File: config.mk
export PLATFORM = asap7
export DESIGN_NAME = mips_multicycle_controller
export DESIGN_NICKNAME = d
export VERILOG_FILES = /design/src/rtl/mips_multicycle_controller.sv
export SDC_FILE = /design/constraint.sdc
export NUM_CORES = 1
export LEC_CHECK = 0
export ABC_AREA = 1
export BUFFER_PORTS_ARGS = -buffer_cell BUFx2_ASAP7_75t_R
export CAP_MARGIN = 20
export CORE_MARGIN = 0.5
export CORE_UTILIZATION = 30
export CORNER = TC
export CTS_CLUSTER_SIZE = 8
export DETAILED_ROUTE_END_ITERATION = 12
export PLACE_DENSITY = 0.56
export SLEW_MARGIN = 20
export SYNTH_ARGS = -nofsm -noshare
export SYNTH_HDL_FRONTEND = slang
export SYNTH_SLANG_ARGS = --single-unit
File: constraint.sdc
# times in ps, capacitances in fF
create_clock -name clk -period 180 [get_ports clk]
set_input_delay 9 -clock clk [delete_from_list [all_inputs] [get_ports clk]]
set_output_delay 9 -clock clk [all_outputs]
set_load 0.5 [all_outputs]
File: src/rtl/mips_multicycle_controller.sv
// mips_multicycle_controller
//   Moore-style control FSM for the multicycle MIPS datapath. Walks each
//   instruction through fetch / decode / execute / memory / writeback and
//   drives the ALU function select plus every datapath mux and enable.
//
// Ports
//   clk        in  1  rising-edge clock
//   reset      in  1  synchronous, active-low
//   op         in  6  instr[31:26]
//   funct      in  6  instr[5:0]
//   zero       in  1  ALU Z flag, used for beq
//   alucontrol out 3  ALU F (010 add, 110 sub, 000 and, 001 or, 111 slt)
//   alusrca    out 1  0 = PC, 1 = register A
//   alusrcb    out 2  00 B, 01 const 4, 10 sign-ext imm, 11 sign-ext imm << 2
//   pcsrc      out 2  00 ALU result, 01 ALUOut, 10 jump target
//   iord       out 1  memory address: 0 = PC, 1 = ALUOut
//   irwrite    out 1  instruction register write enable
//   memwrite   out 1  data memory write enable
//   regdst     out 1  0 = rt, 1 = rd
//   memtoreg   out 1  0 = ALUOut, 1 = memory data
//   regwrite   out 1  register file write enable
//   pcen       out 1  PC enable = pcwrite | (branch & zero)
//   state      out 4  current state (debug)

module mips_multicycle_controller (
    input  logic       clk,
    input  logic       reset,
    input  logic [5:0] op,
    input  logic [5:0] funct,
    input  logic       zero,
    output logic [2:0] alucontrol,
    output logic       alusrca,
    output logic [1:0] alusrcb,
    output logic [1:0] pcsrc,
    output logic       iord,
    output logic       irwrite,
    output logic       memwrite,
    output logic       regdst,
    output logic       memtoreg,
    output logic       regwrite,
    output logic       pcen,
    output logic [3:0] state
);

    typedef enum logic [3:0] {
        FETCH   = 4'd0,
        DECODE  = 4'd1,
        MEMADR  = 4'd2,
        MEMRD   = 4'd3,
        MEMWB   = 4'd4,
        MEMWR   = 4'd5,
        EXECUTE = 4'd6,
        ALUWB   = 4'd7,
        BRANCH  = 4'd8,
        ADDIEX  = 4'd9,
        ADDIWB  = 4'd10,
        JUMP    = 4'd11
    } state_t;

    localparam logic [5:0] OP_RTYPE = 6'b000000;
    localparam logic [5:0] OP_LW    = 6'b100011;
    localparam logic [5:0] OP_SW    = 6'b101011;
    localparam logic [5:0] OP_BEQ   = 6'b000100;
    localparam logic [5:0] OP_ADDI  = 6'b001000;
    localparam logic [5:0] OP_J     = 6'b000010;

    localparam logic [2:0] ALU_ADD = 3'b010;
    localparam logic [2:0] ALU_SUB = 3'b110;
    localparam logic [2:0] ALU_AND = 3'b000;
    localparam logic [2:0] ALU_OR  = 3'b001;
    localparam logic [2:0] ALU_SLT = 3'b111;

    state_t state_q;
    state_t state_d;

    // Raw (pre-reset-gating) controls decoded from state.
    logic [2:0] alu_c;
    logic       asa_c;
    logic [1:0] asb_c;
    logic [1:0] pcs_c;
    logic       iord_c;
    logic       irw_c;
    logic       mw_c;
    logic       rd_c;
    logic       m2r_c;
    logic       rw_c;
    logic       pcwrite_c;
    logic       branch_c;
    logic [2:0] funct_alu;

    // ------------------------------------------------------------------
    // State register
    // ------------------------------------------------------------------
    always_ff @(posedge clk) begin
        if (!reset)
            state_q <= FETCH;
        else
            state_q <= state_d;
    end

    assign state = state_q;

    // ------------------------------------------------------------------
    // Next-state logic
    // ------------------------------------------------------------------
    always_comb begin
        state_d = FETCH;
        case (state_q)
            FETCH:   state_d = DECODE;
            DECODE: begin
                case (op)
                    OP_LW,
                    OP_SW:    state_d = MEMADR;
                    OP_RTYPE: state_d = EXECUTE;
                    OP_BEQ:   state_d = BRANCH;
                    OP_ADDI:  state_d = ADDIEX;
                    OP_J:     state_d = JUMP;
                    default:  state_d = FETCH;
                endcase
            end
            MEMADR: begin
                if (op == OP_LW)
                    state_d = MEMRD;
                else if (op == OP_SW)
                    state_d = MEMWR;
                else
                    state_d = FETCH;
            end
            MEMRD:   state_d = MEMWB;
            MEMWB:   state_d = FETCH;
            MEMWR:   state_d = FETCH;
            EXECUTE: state_d = ALUWB;
            ALUWB:   state_d = FETCH;
            BRANCH:  state_d = FETCH;
            ADDIEX:  state_d = ADDIWB;
            ADDIWB:  state_d = FETCH;
            JUMP:    state_d = FETCH;
            default: state_d = FETCH;
        endcase
    end

    // ------------------------------------------------------------------
    // Output logic
    // ------------------------------------------------------------------
    always_comb begin
        case (funct)
            6'b100000: funct_alu = ALU_ADD;
            6'b100010: funct_alu = ALU_SUB;
            6'b100100: funct_alu = ALU_AND;
            6'b100101: funct_alu = ALU_OR;
            6'b101010: funct_alu = ALU_SLT;
            default:   funct_alu = ALU_ADD;
        endcase
    end

    always_comb begin
        alu_c     = '0;
        asa_c     = 1'b0;
        asb_c     = '0;
        pcs_c     = '0;
        iord_c    = 1'b0;
        irw_c     = 1'b0;
        mw_c      = 1'b0;
        rd_c      = 1'b0;
        m2r_c     = 1'b0;
        rw_c      = 1'b0;
        pcwrite_c = 1'b0;
        branch_c  = 1'b0;
        case (state_q)
            FETCH: begin
                asb_c     = 2'b01;
                alu_c     = ALU_ADD;
                irw_c     = 1'b1;
                pcwrite_c = 1'b1;
            end
            DECODE: begin
                asb_c = 2'b11;
                alu_c = ALU_ADD;
            end
            MEMADR: begin
                asa_c = 1'b1;
                asb_c = 2'b10;
                alu_c = ALU_ADD;
            end
            MEMRD: begin
                iord_c = 1'b1;
            end
            MEMWB: begin
                m2r_c = 1'b1;
                rw_c  = 1'b1;
            end
            MEMWR: begin
                iord_c = 1'b1;
                mw_c   = 1'b1;
            end
            EXECUTE: begin
                asa_c = 1'b1;
                alu_c = funct_alu;
            end
            ALUWB: begin
                rd_c = 1'b1;
                rw_c = 1'b1;
            end
            BRANCH: begin
                asa_c    = 1'b1;
                alu_c    = ALU_SUB;
                pcs_c    = 2'b01;
                branch_c = 1'b1;
            end
            ADDIEX: begin
                asa_c = 1'b1;
                asb_c = 2'b10;
                alu_c = ALU_ADD;
            end
            ADDIWB: begin
                rw_c = 1'b1;
            end
            JUMP: begin
                pcs_c     = 2'b10;
                pcwrite_c = 1'b1;
            end
            default: ;
        endcase
    end

    // While reset is held the outputs present FETCH values with every
    // write enable forced low, whatever the state register still holds.
    always_comb begin
        if (!reset) begin
            alucontrol = ALU_ADD;
            alusrca    = 1'b0;
            alusrcb    = 2'b01;
            pcsrc      = 2'b00;
            iord       = 1'b0;
            irwrite    = 1'b0;
            memwrite   = 1'b0;
            regdst     = 1'b0;
            memtoreg   = 1'b0;
            regwrite   = 1'b0;
            pcen       = 1'b0;
        end else begin
            alucontrol = alu_c;
            alusrca    = asa_c;
            alusrcb    = asb_c;
            pcsrc      = pcs_c;
            iord       = iord_c;
            irwrite    = irw_c;
            memwrite   = mw_c;
            regdst     = rd_c;
            memtoreg   = m2r_c;
            regwrite   = rw_c;
            pcen       = pcwrite_c | (branch_c & zero);
        end
    end

endmodule
# Word level (Yosys, flattened, before mapping)
# Index checks and enable logic that the tools add are counted.
# totals
output_inout_bits,19
wordCells,60
register_bits,4
input_bits,15
# op_classes
mux,28
n_reduce_logical,9
bitwise_logic,2
n_eq_ne,20
# op_table
operator,n
"equality test 6 bit, second input constant",6
one-hot mux 4 bit (6 select lines),1
one-hot mux 4 bit (5 select lines),1
2-to-1 mux 1 bit,17
"equality test 4 x 3 -> 1 bit, second input constant",4
"equality test 4 bit, second input constant",4
one-hot mux 3 bit (4 select lines),1
2-to-1 mux 3 bit,3
one-hot mux 3 bit (3 select lines),1
"equality test 4 x 2 -> 1 bit, second input constant",2
OR reduction 2 bit,4
OR reduction 4 bit,2
"equality test 6 x 2 -> 1 bit, second input constant",1
"equality test 6 x 3 -> 1 bit, second input constant",1
"equality test 6 x 4 -> 1 bit, second input constant",1
zero test 6 bit,1
one-hot mux 2 bit (3 select lines),1
"equality test 4 x 1 -> 1 bit, second input constant",1
zero test 4 bit,1
2-to-1 mux 2 bit,2
one-hot mux 2 bit (2 select lines),1
OR reduction 3 bit,1
AND 1 bit,1
bitwise OR 1 bit,1

# Longest topological paths before layout
# Gate-level depths: netlist of run 1.
# logic_depth
word_depth,5
mapped_depth,6
ltp_nobuf,6

# Least setup slack after synthesis of run 1
# OpenSTA, ideal clock, no wires.
# synth_timing
path_type,register to register
start,"register state_q[3], in the netlist state[3]"
end,"register state_q[0], in the netlist state[0]"
setup_slack_ps,-22.0
arrival_ps,180.5
setup_ps,21.5
stages_incl_launch_ff,6
cell_sequence,DFFHQNx1 > AND2x4 > NAND2x1 > OAI21x1 > NOR2x1 > AOI21x1
# synth_between
elab_chain_cells,2
# synth_rtl
item,line_no,rtl
"start, declared",73,state_t state_q;
"start signal, assigned",98,state_q <= state_d;
"equality test 4 bit, or another cell as far along",108,case (state_q)
one-hot mux 4 bit (6 select lines) *,108,
# Mark *: on every way between the ends. The rest lies on a longest branch, timed or not.
# A chain may end at the register's enable or synchronous reset.

# Worst setup path in the final report of run 1
# layout_timing
start,"register state_q[0], in the netlist state[0]"
end,output pcen
# layout_between
elab_chain_cells,5
# layout_rtl
item,line_no,rtl
equality test 4 bit / zero test 4 bit (equally long branches),169,case (state_q)
OR reduction 2 bit (no source line) / 2-to-1 mux 1 bit (equally long branches),n/a,
2-to-1 mux 1 bit / AND 1 bit (equally long branches),"169, 252",
bitwise OR 1 bit *,252,pcen = pcwrite_c | (branch_c & zero);
2-to-1 mux 1 bit *,229,if (!reset) begin
"end, declared",41,"output logic pcen,"
# Marked as above.

==> metrics.md, run 1 <==
| Metric | Value |
|---|---|
| Outcome | finished, violations left |
| Failing checks | negative setup slack |
| Clock transition at the registers of the reported paths | 10 ps |
| Period utilisation layout | 131% |
| Crit path cell chain | BUFx3, AND2x4, OA211x2, AO21x1, BUFx3 |
| Die area | 43.4 sq um |
| DR pass1 iterations | 2 |
| CTS tree | done |
| R2R cell count | 7 |
| Total number of yosys warnings | 1 |
| Worst-skew pair later-pin latency | 34 ps |
| Core area | 29.7 sq um |
| Detail Route Antenna Nets | 0 |
| PortBufs | 33 |
| Ports | 34 |
| Max Clock Skew | ~1.5 ps |
| Ys flop type | DFFHQNx1 |
| Clock buffer count from CTS | 3 |
| GRT Residual Overflow | 0 |
| P_leak | 0.0195 uW |
| Hold path endpoint | state[0] |
| First-pass GRT wire length | between 300 and 400 um |
| Distinct cells, synth | 21 |
| Vias per inst | 5.00 |
| CTS Root Cell | BUFx2 |
| Clock Path Buffers | 2 |
| Critical-path top delay cell | DFFHQNx1 |
| Worst VDD drop | ~3.8 mV |
| Ranking of synthesized cells by area | DFFHQNx1, NOR2x1, AOI21x1 |
| Largest register FFs | 4 |
| R2R setup slack | -35 ps |
| Clk sinks | 4 |
| Area Growth Syn to Fin | 76.5% |
| Drt wl/cell | ~1.1 um |
| Post-placement worst setup slack | -24.0 ps |
| Diode count | 0 |
| Critical Path End Type | output port |
| Slew of the pin with the lowest slew margin | 49.7 ps |
| Slew Viols, Final | 0 |
| M2 wire length | 74 um |
| Most used cell, CP | BUFx3 |
| DRT Wirelength | between 200 and 250 um |
| Critical path's largest stage delay | 64 ps |
| DR iter-0 viols | 3 |
| Crit Path Max Fanout | 5 |
| Final nets | 168 |
| Worst EP required | 171 ps |
| Die Y | approximately 6.6 um |
| Synth Instances | between 90 and 100 |
| Hold path depth | 3 |
| Non-Filler Instances | roughly 190 |
| Syn Area/Cell | 0.102 sq um |
| #FFs+latches synth | 4 |
| M4 wire len | 13 um |
| Synth area leader | DFFHQNx1 |
| Pwr/cell area | 6110 nW/um^2 |
| Setup crit start kind | flip-flop |
| Synthesized net count | 107 |
| Top post-synthesis cells by count | INVx1, NOR2x1, AND3x1, AOI21x1, AND2x2 |
| Fin util | between 50% and 60% |
| Post-synthesis sequential area ratio | approximately 12% |
| Power, Total | about 100 uW |
| Final setup margin | -55.6 ps |
| Fin crit period | 236 ps |
| HP Class | in2reg |
| H-tree depth | 1 |
| Worst path arrival time | roughly 230 ps |
| Hold_buf cts | 0 |
| Inst Count DP | ~180 |
| Fmax | 4250 MHz |
| Worst Hold Slack | ~17 ps |
| Vias in the first global route | 933 |
| Post-route DRC violation count | 0 |
| Reg-to-Reg Start | state[0] |
| Final setup vio count | 20 |
| RSZ-0062 raised after global routing | yes |
| DP HPWL | 182 um |
| Share of layout cells above drive strength 1 | roughly 60% |
| Critical hold path startpoint | reset |
| Row count | 20 |
| Vias | 955 |
| Post-Syn Area | 9.38 sq um |
| RR Endpoint | state[2] |
| Post-synth top area share | between 10 and 15% |
| Final GP Congestion | 0.472 |
| Final Hold Vio Count | 0 |
| Most frequent cell after synthesis | INVx1 |
| Largest net degree at the start of global routing | 10 |
| Routed wl M3 | between 100 and 150 um |
| Max-slew headroom | 84.5% |
| Die W | about 6.6 um |
| Ys async rst share | 0% |
| Total global routing track utilization | about 6.4% |
| Kind of critical path | reg2out |
| Max Cap Viol | 0 |
| Initial Utilization | 31.5% |
## area by class of cell
cell class                      count  area, sq um
Fill cell                         191         13.2
Clock buffer                        3        0.219
Sequential cell                     4         1.20
Tap cell                           40         1.17
Inverter                           17        0.846
Multi-Input combinational cell     70         8.11
Timing Repair Buffer               57         5.02
## logic make-up (layout without fill, tap and decap cells)
group,after synthesis,after routing,share of synthesized area (%)
flip-flops,4,4,12.4
AO/OA/AOI/OAI,21,21,24.7
buffers and inverters,18,77,9.80
AND/OR/NAND/NOR,49,49,53.0
## worst max-delay path by stage
stage,start,end,slack [ps],cells after the start
final,state[0],pcen,-56,5
after CTS,state[1],alucontrol[0],-53,6
after global routing,state[1],alucontrol[0],-61,6
after floorplan,state[0],state[0],-14,6
after detailed placement,state[0],state[0],-24,7
after global placement,state[0],state[0],-22,7
## cell usage in the layout (no fill, tap or decap)
master    count
AND2x2        5
AND2x4        4
AND3x1        7
AND3x4        2
AND4x1        3
AO21x1        4
AOI21x1       9
BUFx2        25
BUFx3        29
BUFx6f        6
DFFHQNx1      2
DFFHQNx2      2
INVx1        14
INVx3         2
INVx4         1
NAND2x1       2
NAND2x2       7
NAND3x1       2
NAND3x2       1
NOR2x1       11
NOR2x2        4
OA211x2       1
OA21x2        1
OAI21x1       6
OR3x1         1
## per-layer routing
layer | share of wire, % | vias up | global-route usage [%]
M5 | 3.3 | 0 | 2.45
M6 | 0 | 0 | 0
M4 | 6.2 | 15 | 1.39
M3 | 54 | 40 | 15.3
M2 | 35 | 484 | 11.2
M7 | 0 | - | 0
M1 | - | 416 | -
## per-stage QoR
stage / TNS, ps / area, sq um
after floorplan: -70.9 / 9.40
after global placement: -196 / 14.4
after detailed placement: -214 / 14.4
after CTS: -726 / 16.0
after global routing: -864 / 16.5
final: -726 / 16.5
## worst max-delay path, delay by kind of cell (launching register included)
family | cells | cell delay, ps
compound gates | 2 | 57
flops | 1 | 64
buf+inv | 2 | 48
simple gates | 1 | 22
## power by group
part	switching [uW]	leakage [uW]	internal [uW]
clock	10.1	0.000205	16.7
sequential	1.16	0.000993	27.7
combinational	22.0	0.0183	23.4
total	33.3	0.0195	67.8
## what timing repair did
action	4_1_cts	5_1_grt
pin swaps	11	12
setup endpoints to repair	19	19
cloned	0	0
resized for setup	20	7
setup buffers	8	3
(Power assumes the default switching activity.)
==> run 2: changes to the inputs <==
CORE_UTILIZATION = 43   (was 30)
PLACE_DENSITY = 0.75   (was 0.56)
==> run 2 against run 1 <==
Compared with the run above:
- first-iteration DRC count rose to 3.7 times the previous value
- sequential share of layout area rose by 0.70 points
- worst hold slack got worse by 0.64 ps
- final cell count fell by 7.3%
- largest power group unchanged
- critical path depth rose by 1
- sequential power rose by 1%
- worst setup slack improved by 2.7 ps
- via count fell by 2.1%
- the flow still finishes with violations (negative setup slack)
- highest routed layer unchanged
- sequential cell count did not move
==> metrics.md, run 2 (synthesis gave the netlist of run 1 again) <==
| Metric | Value |
|---|---|
| Initial Utilization | 44.5% (+13 points) |
| Hold_buf cts | 0 (unchanged) |
| Most common cell after layout, fill and taps aside | BUFx2 |
| Fin util | 72.5% (+17 points) |
| Clock buffer count from CTS | 3 (unchanged) |
| Vias per inst | 5.28 (+5.6%) |
| Largest register FFs | 4 (unchanged) |
| HP Class | in2reg |
| M4 wire len | 16 um (+23%) |
| Crit path cell chain | BUFx6f, AND3x4, AND2x2, NAND2x1, OAI21x1, BUFx2 |
| Clk sinks | 4 (unchanged) |
| DP HPWL | 175 um (-3.7%) |
| Period utilisation layout | 129% (-1.5 points) |
| Hold path depth | 3 (unchanged) |
| Final Hold Vio Count | 0 (unchanged) |
| PortBufs | 33 (unchanged) |
| Final GP Congestion | 0.482 (+2.1%) |
| Die W | 5.67 um (-14%) |
| Worst path arrival time | 224 ps (-3 ps) |
| GRT Residual Overflow | 0 (unchanged) |
| Ports | 34 (unchanged) |
| Max Clock Skew | 1.18 ps (-0.340 ps) |
| Max-slew headroom | 84.4% (about the same) |
| Fill cell count | 106 (-45%) |
| Worst EP required | 171 ps (about the same) |
| RSZ-0062 raised after global routing | yes |
| Clock transition at the registers of the reported paths | 10 ps (about the same) |
| Vias | 935 (-2.1%) |
| Critical-path top delay cell | DFFHQNx2 |
| DR iter-0 viols | 11 (+8) |
| Post-route DRC violation count | 0 (unchanged) |
| M2 wire length | 61 um (-18%) |
| Max layer used | M5 |
| Pwr/cell area | 6100 nW/um^2 (-0.27%) |
| Clock Path Buffers | 2 (unchanged) |
| Die Y | 5.67 um (-14%) |
| Critical Path End Type | output port |
| Outcome | finished, violations left |
| Most frequent cells in the layout | BUFx2, BUFx3, INVx1 |
| Core area | 21.1 sq um (-29%) |
| Kind of critical path | reg2out |
| Design area | 15.3 sq um (-7.7%) |
| Failing checks | negative setup slack |
| Fin crit period | 233 ps (-2.74 ps) |
| Fmax | 4300 MHz (+1.2%) |
| Final nets | 160 (-4.8%) |
| Vias in the first global route | 918 (-1.6%) |
| H-tree depth | 1 (unchanged) |
| First-pass GRT wire length | 335 um (-5.1%) |
| Slew of the pin with the lowest slew margin | 49.8 ps (+0.116 ps) |
| Final setup margin | -52.8 ps (+2.74 ps) |
| Critical path's largest stage delay | 62 ps (-2 ps) |
| CTS tree | done |
| Max Cap Viol | 0 (unchanged) |
| Worst-skew pair later-pin latency | 34 ps (about the same) |
| Total global routing track utilization | 8.62% (+2.3 points) |
| Row count | 17 (-15%) |
| DRT Wirelength | 211 um (+0.96%) |
| Placed instance area | 13.7 sq um (-4.7%) |
| Worst VDD drop | 2.92 mV (-22%) |
| Power, Total | 93.1 uW (-7.9%) |
| Drt wl/cell | 1.19 um (+8.9%) |
| P_leak | 0.0181 uW (-6.8%) |
| CTS Root Cell | BUFx2 |
| DR pass1 iterations | 2 (unchanged) |
| Post-placement worst setup slack | -31.6 ps (-7.57 ps) |
| Die area | 32.1 sq um (-26%) |
| Diode count | 0 (unchanged) |
| Area Growth Syn to Fin | 63.0% |
| Setup crit start kind | flip-flop |
| Largest net degree at the start of global routing | 10 (unchanged) |
| Routed wl M3 | 125 um (+11%) |
| Final setup vio count | 19 (-5.0%) |
| Crit Path Max Fanout | 5 (unchanged) |
| Detail Route Antenna Nets | 0 (unchanged) |
| Share of layout cells above drive strength 1 | 53.8% (-5.8 points) |
| Slew Viols, Final | 0 (unchanged) |
| R2R cell count | 7 (unchanged) |
==> run 2: changes by cell type in the layout (fill, tap and decap cells not counted), sizes merged <==
cell | before | now
BUF | 60 | 52
==> run 2: layout make-up <==
type / instances / area [sq um] / share of cell area [%]
Multi-Input combinational cell: 70 / 7.64 / 50.0
Timing Repair Buffer: 49 / 4.37 / 28.6
Inverter: 17 / 0.846 / 5.53
Tap cell: 34 / 0.991 / 6.49
Clock buffer: 3 / 0.219 / 1.43
Sequential cell: 4 / 1.21 / 7.92
==> run 2: per-stage QoR <==
step                      hold slack (ps)  instances  setup TNS [ps]
after floorplan                      30.3         92           -70.9
after global placement               45.5        167            -207
after detailed placement             45.8        167            -226
after CTS                            13.8        175            -697
after global routing                 18.3        177            -821
final                                16.3        177            -694
==> run 2: worst max-delay path, delay by kind of cell (launching register included) <==
| family | cells | cell delay, ps |
|---|---|---|
| DFF | 1 | 62 |
| AOI/OAI and AO/OA | 1 | 12 |
| buffers and inverters | 2 | 45 |
| and+or+nand+nor | 3 | 70 |
==> run 2: power by group <==
part           switching, uW  leakage [uW]  internal [uW]
logic                   19.7        0.0169           17.0
clock network           10.4      0.000205           16.7
registers               1.44       0.00104           27.9
==> run 2: routing by layer <==
layer	GRT usage [%]	up-vias
M1	-	400
M2	14.5	472
M3	22.1	48
M4	1.30	15
M5	3.12	0
M6	0	0
M7	0	-
==> run 2: path summary, 6_finish.rpt <==
path	startpoint	endpoint	slack (ps)
worst max-delay path	state[3]	alucontrol[0]	-53
worst min-delay path	reset	state[0]	16
worst max register to register	state[0]	state[3]	-32
worst min register to register	state[2]	state[2]	116
==> run 2: repair_timing <==
action	4_1_cts	5_1_grt
pin swaps	8	5
hold endpoints to repair	0	0
gates resized for setup	11	7
endpoints found under the setup margin	19	19
setup buffers	5	2
==> run 3: changes to the inputs <==
GPL_TIMING_DRIVEN = 0   (was default)
==> run 3 against run 2 <==
Compared with the run above:
- maximum frequency shrank 1.4%
- sequential share of layout area is essentially flat
- wire length shrank 2.4%
- die area is the same
- worst hold slack lost 2.6 ps
- largest power group unchanged
- combinational power grew 12%
- the flow still finishes with violations (negative setup slack)
- critical path type unchanged
==> metrics.md, run 3 (synthesis gave the netlist of run 1 again) <==
| Metric | Value |
|---|---|
| Pwr/cell area | 6840 nW/um^2 (+12%) |
| DRT Wirelength | 206 um (-2.4%) |
| Outcome | finished, violations left |
| Crit Path Max Fanout | 4 (-1) |
| R2R setup slack | -39 ps (-7 ps) |
| Kind of critical path | reg2out |
| Final setup margin | -56.2 ps (-3.33 ps) |
| Worst EP required | 171 ps (about the same) |
| Clock buffer count from CTS | 3 (unchanged) |
| Final setup vio count | 19 (unchanged) |
| Period utilisation layout | 131% (+1.9 points) |
| Initial Utilization | 44.5% (unchanged) |
| Routed wl M3 | 118 um (-5.6%) |
| Most frequent cells in the layout | BUFx2, BUFx3, INVx1 |
| Post-placement worst setup slack | -40.9 ps (-9.34 ps) |
| Worst-skew pair later-pin latency | 35 ps (about the same) |
| Drt wl/cell | 1.17 um (-1.8%) |
| DP HPWL | 166 um (-5.1%) |
| R2R cell count | 7 (unchanged) |
| Fin crit period | 236 ps (+3.33 ps) |
| Die area | 32.1 sq um (unchanged) |
| Vias | 895 (-4.3%) |
| M2 wire length | 64 um (+4.9%) |
| Failing checks | negative setup slack |
| RSZ-0062 raised after global routing | yes |
| CTS tree | done |
| PortBufs | 32 (-3.0%) |
| Largest net degree at the start of global routing | 10 (unchanged) |
| Largest register FFs | 4 (unchanged) |
| M4 wire len | 18 um (+13%) |
| Slew of the pin with the lowest slew margin | 49.9 ps (+0.0863 ps) |
| Power, Total | 103 uW (+11%) |
| Clock transition at the registers of the reported paths | 12 ps (+2 ps) |
| DR pass1 iterations | 2 (unchanged) |
| Post-route DRC violation count | 0 (unchanged) |
| Detail Route Antenna Nets | 0 (unchanged) |
| Final Hold Vio Count | 0 (unchanged) |
| Core area | 21.1 sq um (unchanged) |
| First-pass GRT wire length | 351 um (+4.8%) |
| GRT Residual Overflow | 0 (unchanged) |
| Hold path endpoint | state[0] |
| Most common cell after layout, fill and taps aside | BUFx2 |
| Setup TNS | -717 ps (-22.7 ps) |
| Die W | 5.67 um (unchanged) |
| RR Endpoint | state[1] |
| Clk sinks | 4 (unchanged) |
| Vias in the first global route | 961 (+4.7%) |
| Final GP Congestion | 0.487 (+1.1%) |
| Setup crit start kind | flip-flop |
| Worst VDD drop | 3.96 mV (+35%) |
| Critical hold path startpoint | reset |
| Hold path depth | 3 (unchanged) |
| Final nets | 158 (-1.3%) |
| Row count | 17 (unchanged) |
| Reg-to-Reg Start | state[0] |
| Area Growth Syn to Fin | 61.4% |
| Fmax | 4230 MHz (-1.4%) |
| Ports | 34 (unchanged) |
| Diode count | 0 (unchanged) |
| Max Cap Viol | 0 (unchanged) |
| P_leak | 0.0169 uW (-6.7%) |
| Die Y | 5.67 um (unchanged) |
| Vias per inst | 5.09 (-3.7%) |
| DR iter-0 viols | 12 (+1) |
| H-tree depth | 1 (unchanged) |
| Max Clock Skew | 2.17 ps (+0.986 ps) |
| Total global routing track utilization | 8.82% (+0.20 points) |
| Max-slew headroom | 84.4% (about the same) |
| Share of layout cells above drive strength 1 | 54.2% (+0.38 points) |
| Clock Path Buffers | 2 (unchanged) |
| CTS Root Cell | BUFx2 |
| HP Class | in2reg |
| Worst path arrival time | 227 ps (+3 ps) |
| Hold_buf cts | 0 (unchanged) |
| Fin util | 71.8% (-0.69 points) |
| Critical Path End Type | output port |
| Slew Viols, Final | 0 (unchanged) |
==> run 3: cell count changes in the layout (fill, tap and decap cells not counted) <==
cell	delta
BUFx3	+5
BUFx6f	-5
AND2x2	-2
AND2x4	+2
NAND2x1	-2
NAND2x2	+2
BUFx2	-1
DFFHQNx1	+1
DFFHQNx2	-1
==> run 3: final cells by class <==
class                      instances  area (sq um)
multi-input combinational         70          7.87
fill                             116          5.93
timing repair buffer              46          3.86
sequential                         4          1.20
tap                               34         0.991
inverter                          17         0.846
clock buffer                       4         0.292
buffer                             1        0.0729
==> run 3: power breakdown <==
part / internal [uW] / total, uW / switching (uW)
Clock: 22.2 / 33.6 / 11.5
Combinational: 20.2 / 41.0 / 20.8
Sequential: 27.6 / 28.8 / 1.22
==> run 3: stage by stage <==
step | instance area (sq um) | hold WS, ps | cells
global placement | 12.7 | 45.2 | 158
detailed placement | 12.7 | 46.1 | 158
floorplan | 9.40 | 30.3 | 92
global route | 15.1 | 16.5 | 176
finish | 15.1 | 13.8 | 176
CTS | 14.6 | 12.8 | 175
==> run 3: layer usage <==
layer | part of all wire (%) | vias up | GRT usage (%)
M1 | - | 397 | -
M2 | 31 | 442 | 16.2
M3 | 57 | 44 | 22.7
M4 | 8.7 | 12 | 1.01
M5 | 1.9 | 0 | 1.93
M6 | 0 | 0 | 0
M7 | 0 | - | 0
==> run 3: worst max-delay path, cell delays in order (launching register included) <==
cell and delay (ps):
DFFHQNx1 65, BUFx3 31, AND2x4 21, OA211x2 35, AO21x1 22, BUFx3 17
==> run 3: repair_timing <==
action	CTS	global route
cloned	0	0
setup endpoints to repair	19	19
gates resized for setup	10	12
setup buffers	13	2
pin swaps	10	4
==> run 3: worst max-delay path by stage <==
stage | startpoint | to | slack (ps) | cells after the start
2_1_floorplan | state[0] | state[0] | -14 | 6
3_3_place_gp | state[3] | alusrca | -39 | 6
3_5_place_dp | state[3] | alusrca | -41 | 6
4_1_cts | state[0] | alusrca | -54 | 7
5_1_grt | state[0] | pcen | -60 | 5
6_report | state[0] | pcen | -56 | 5
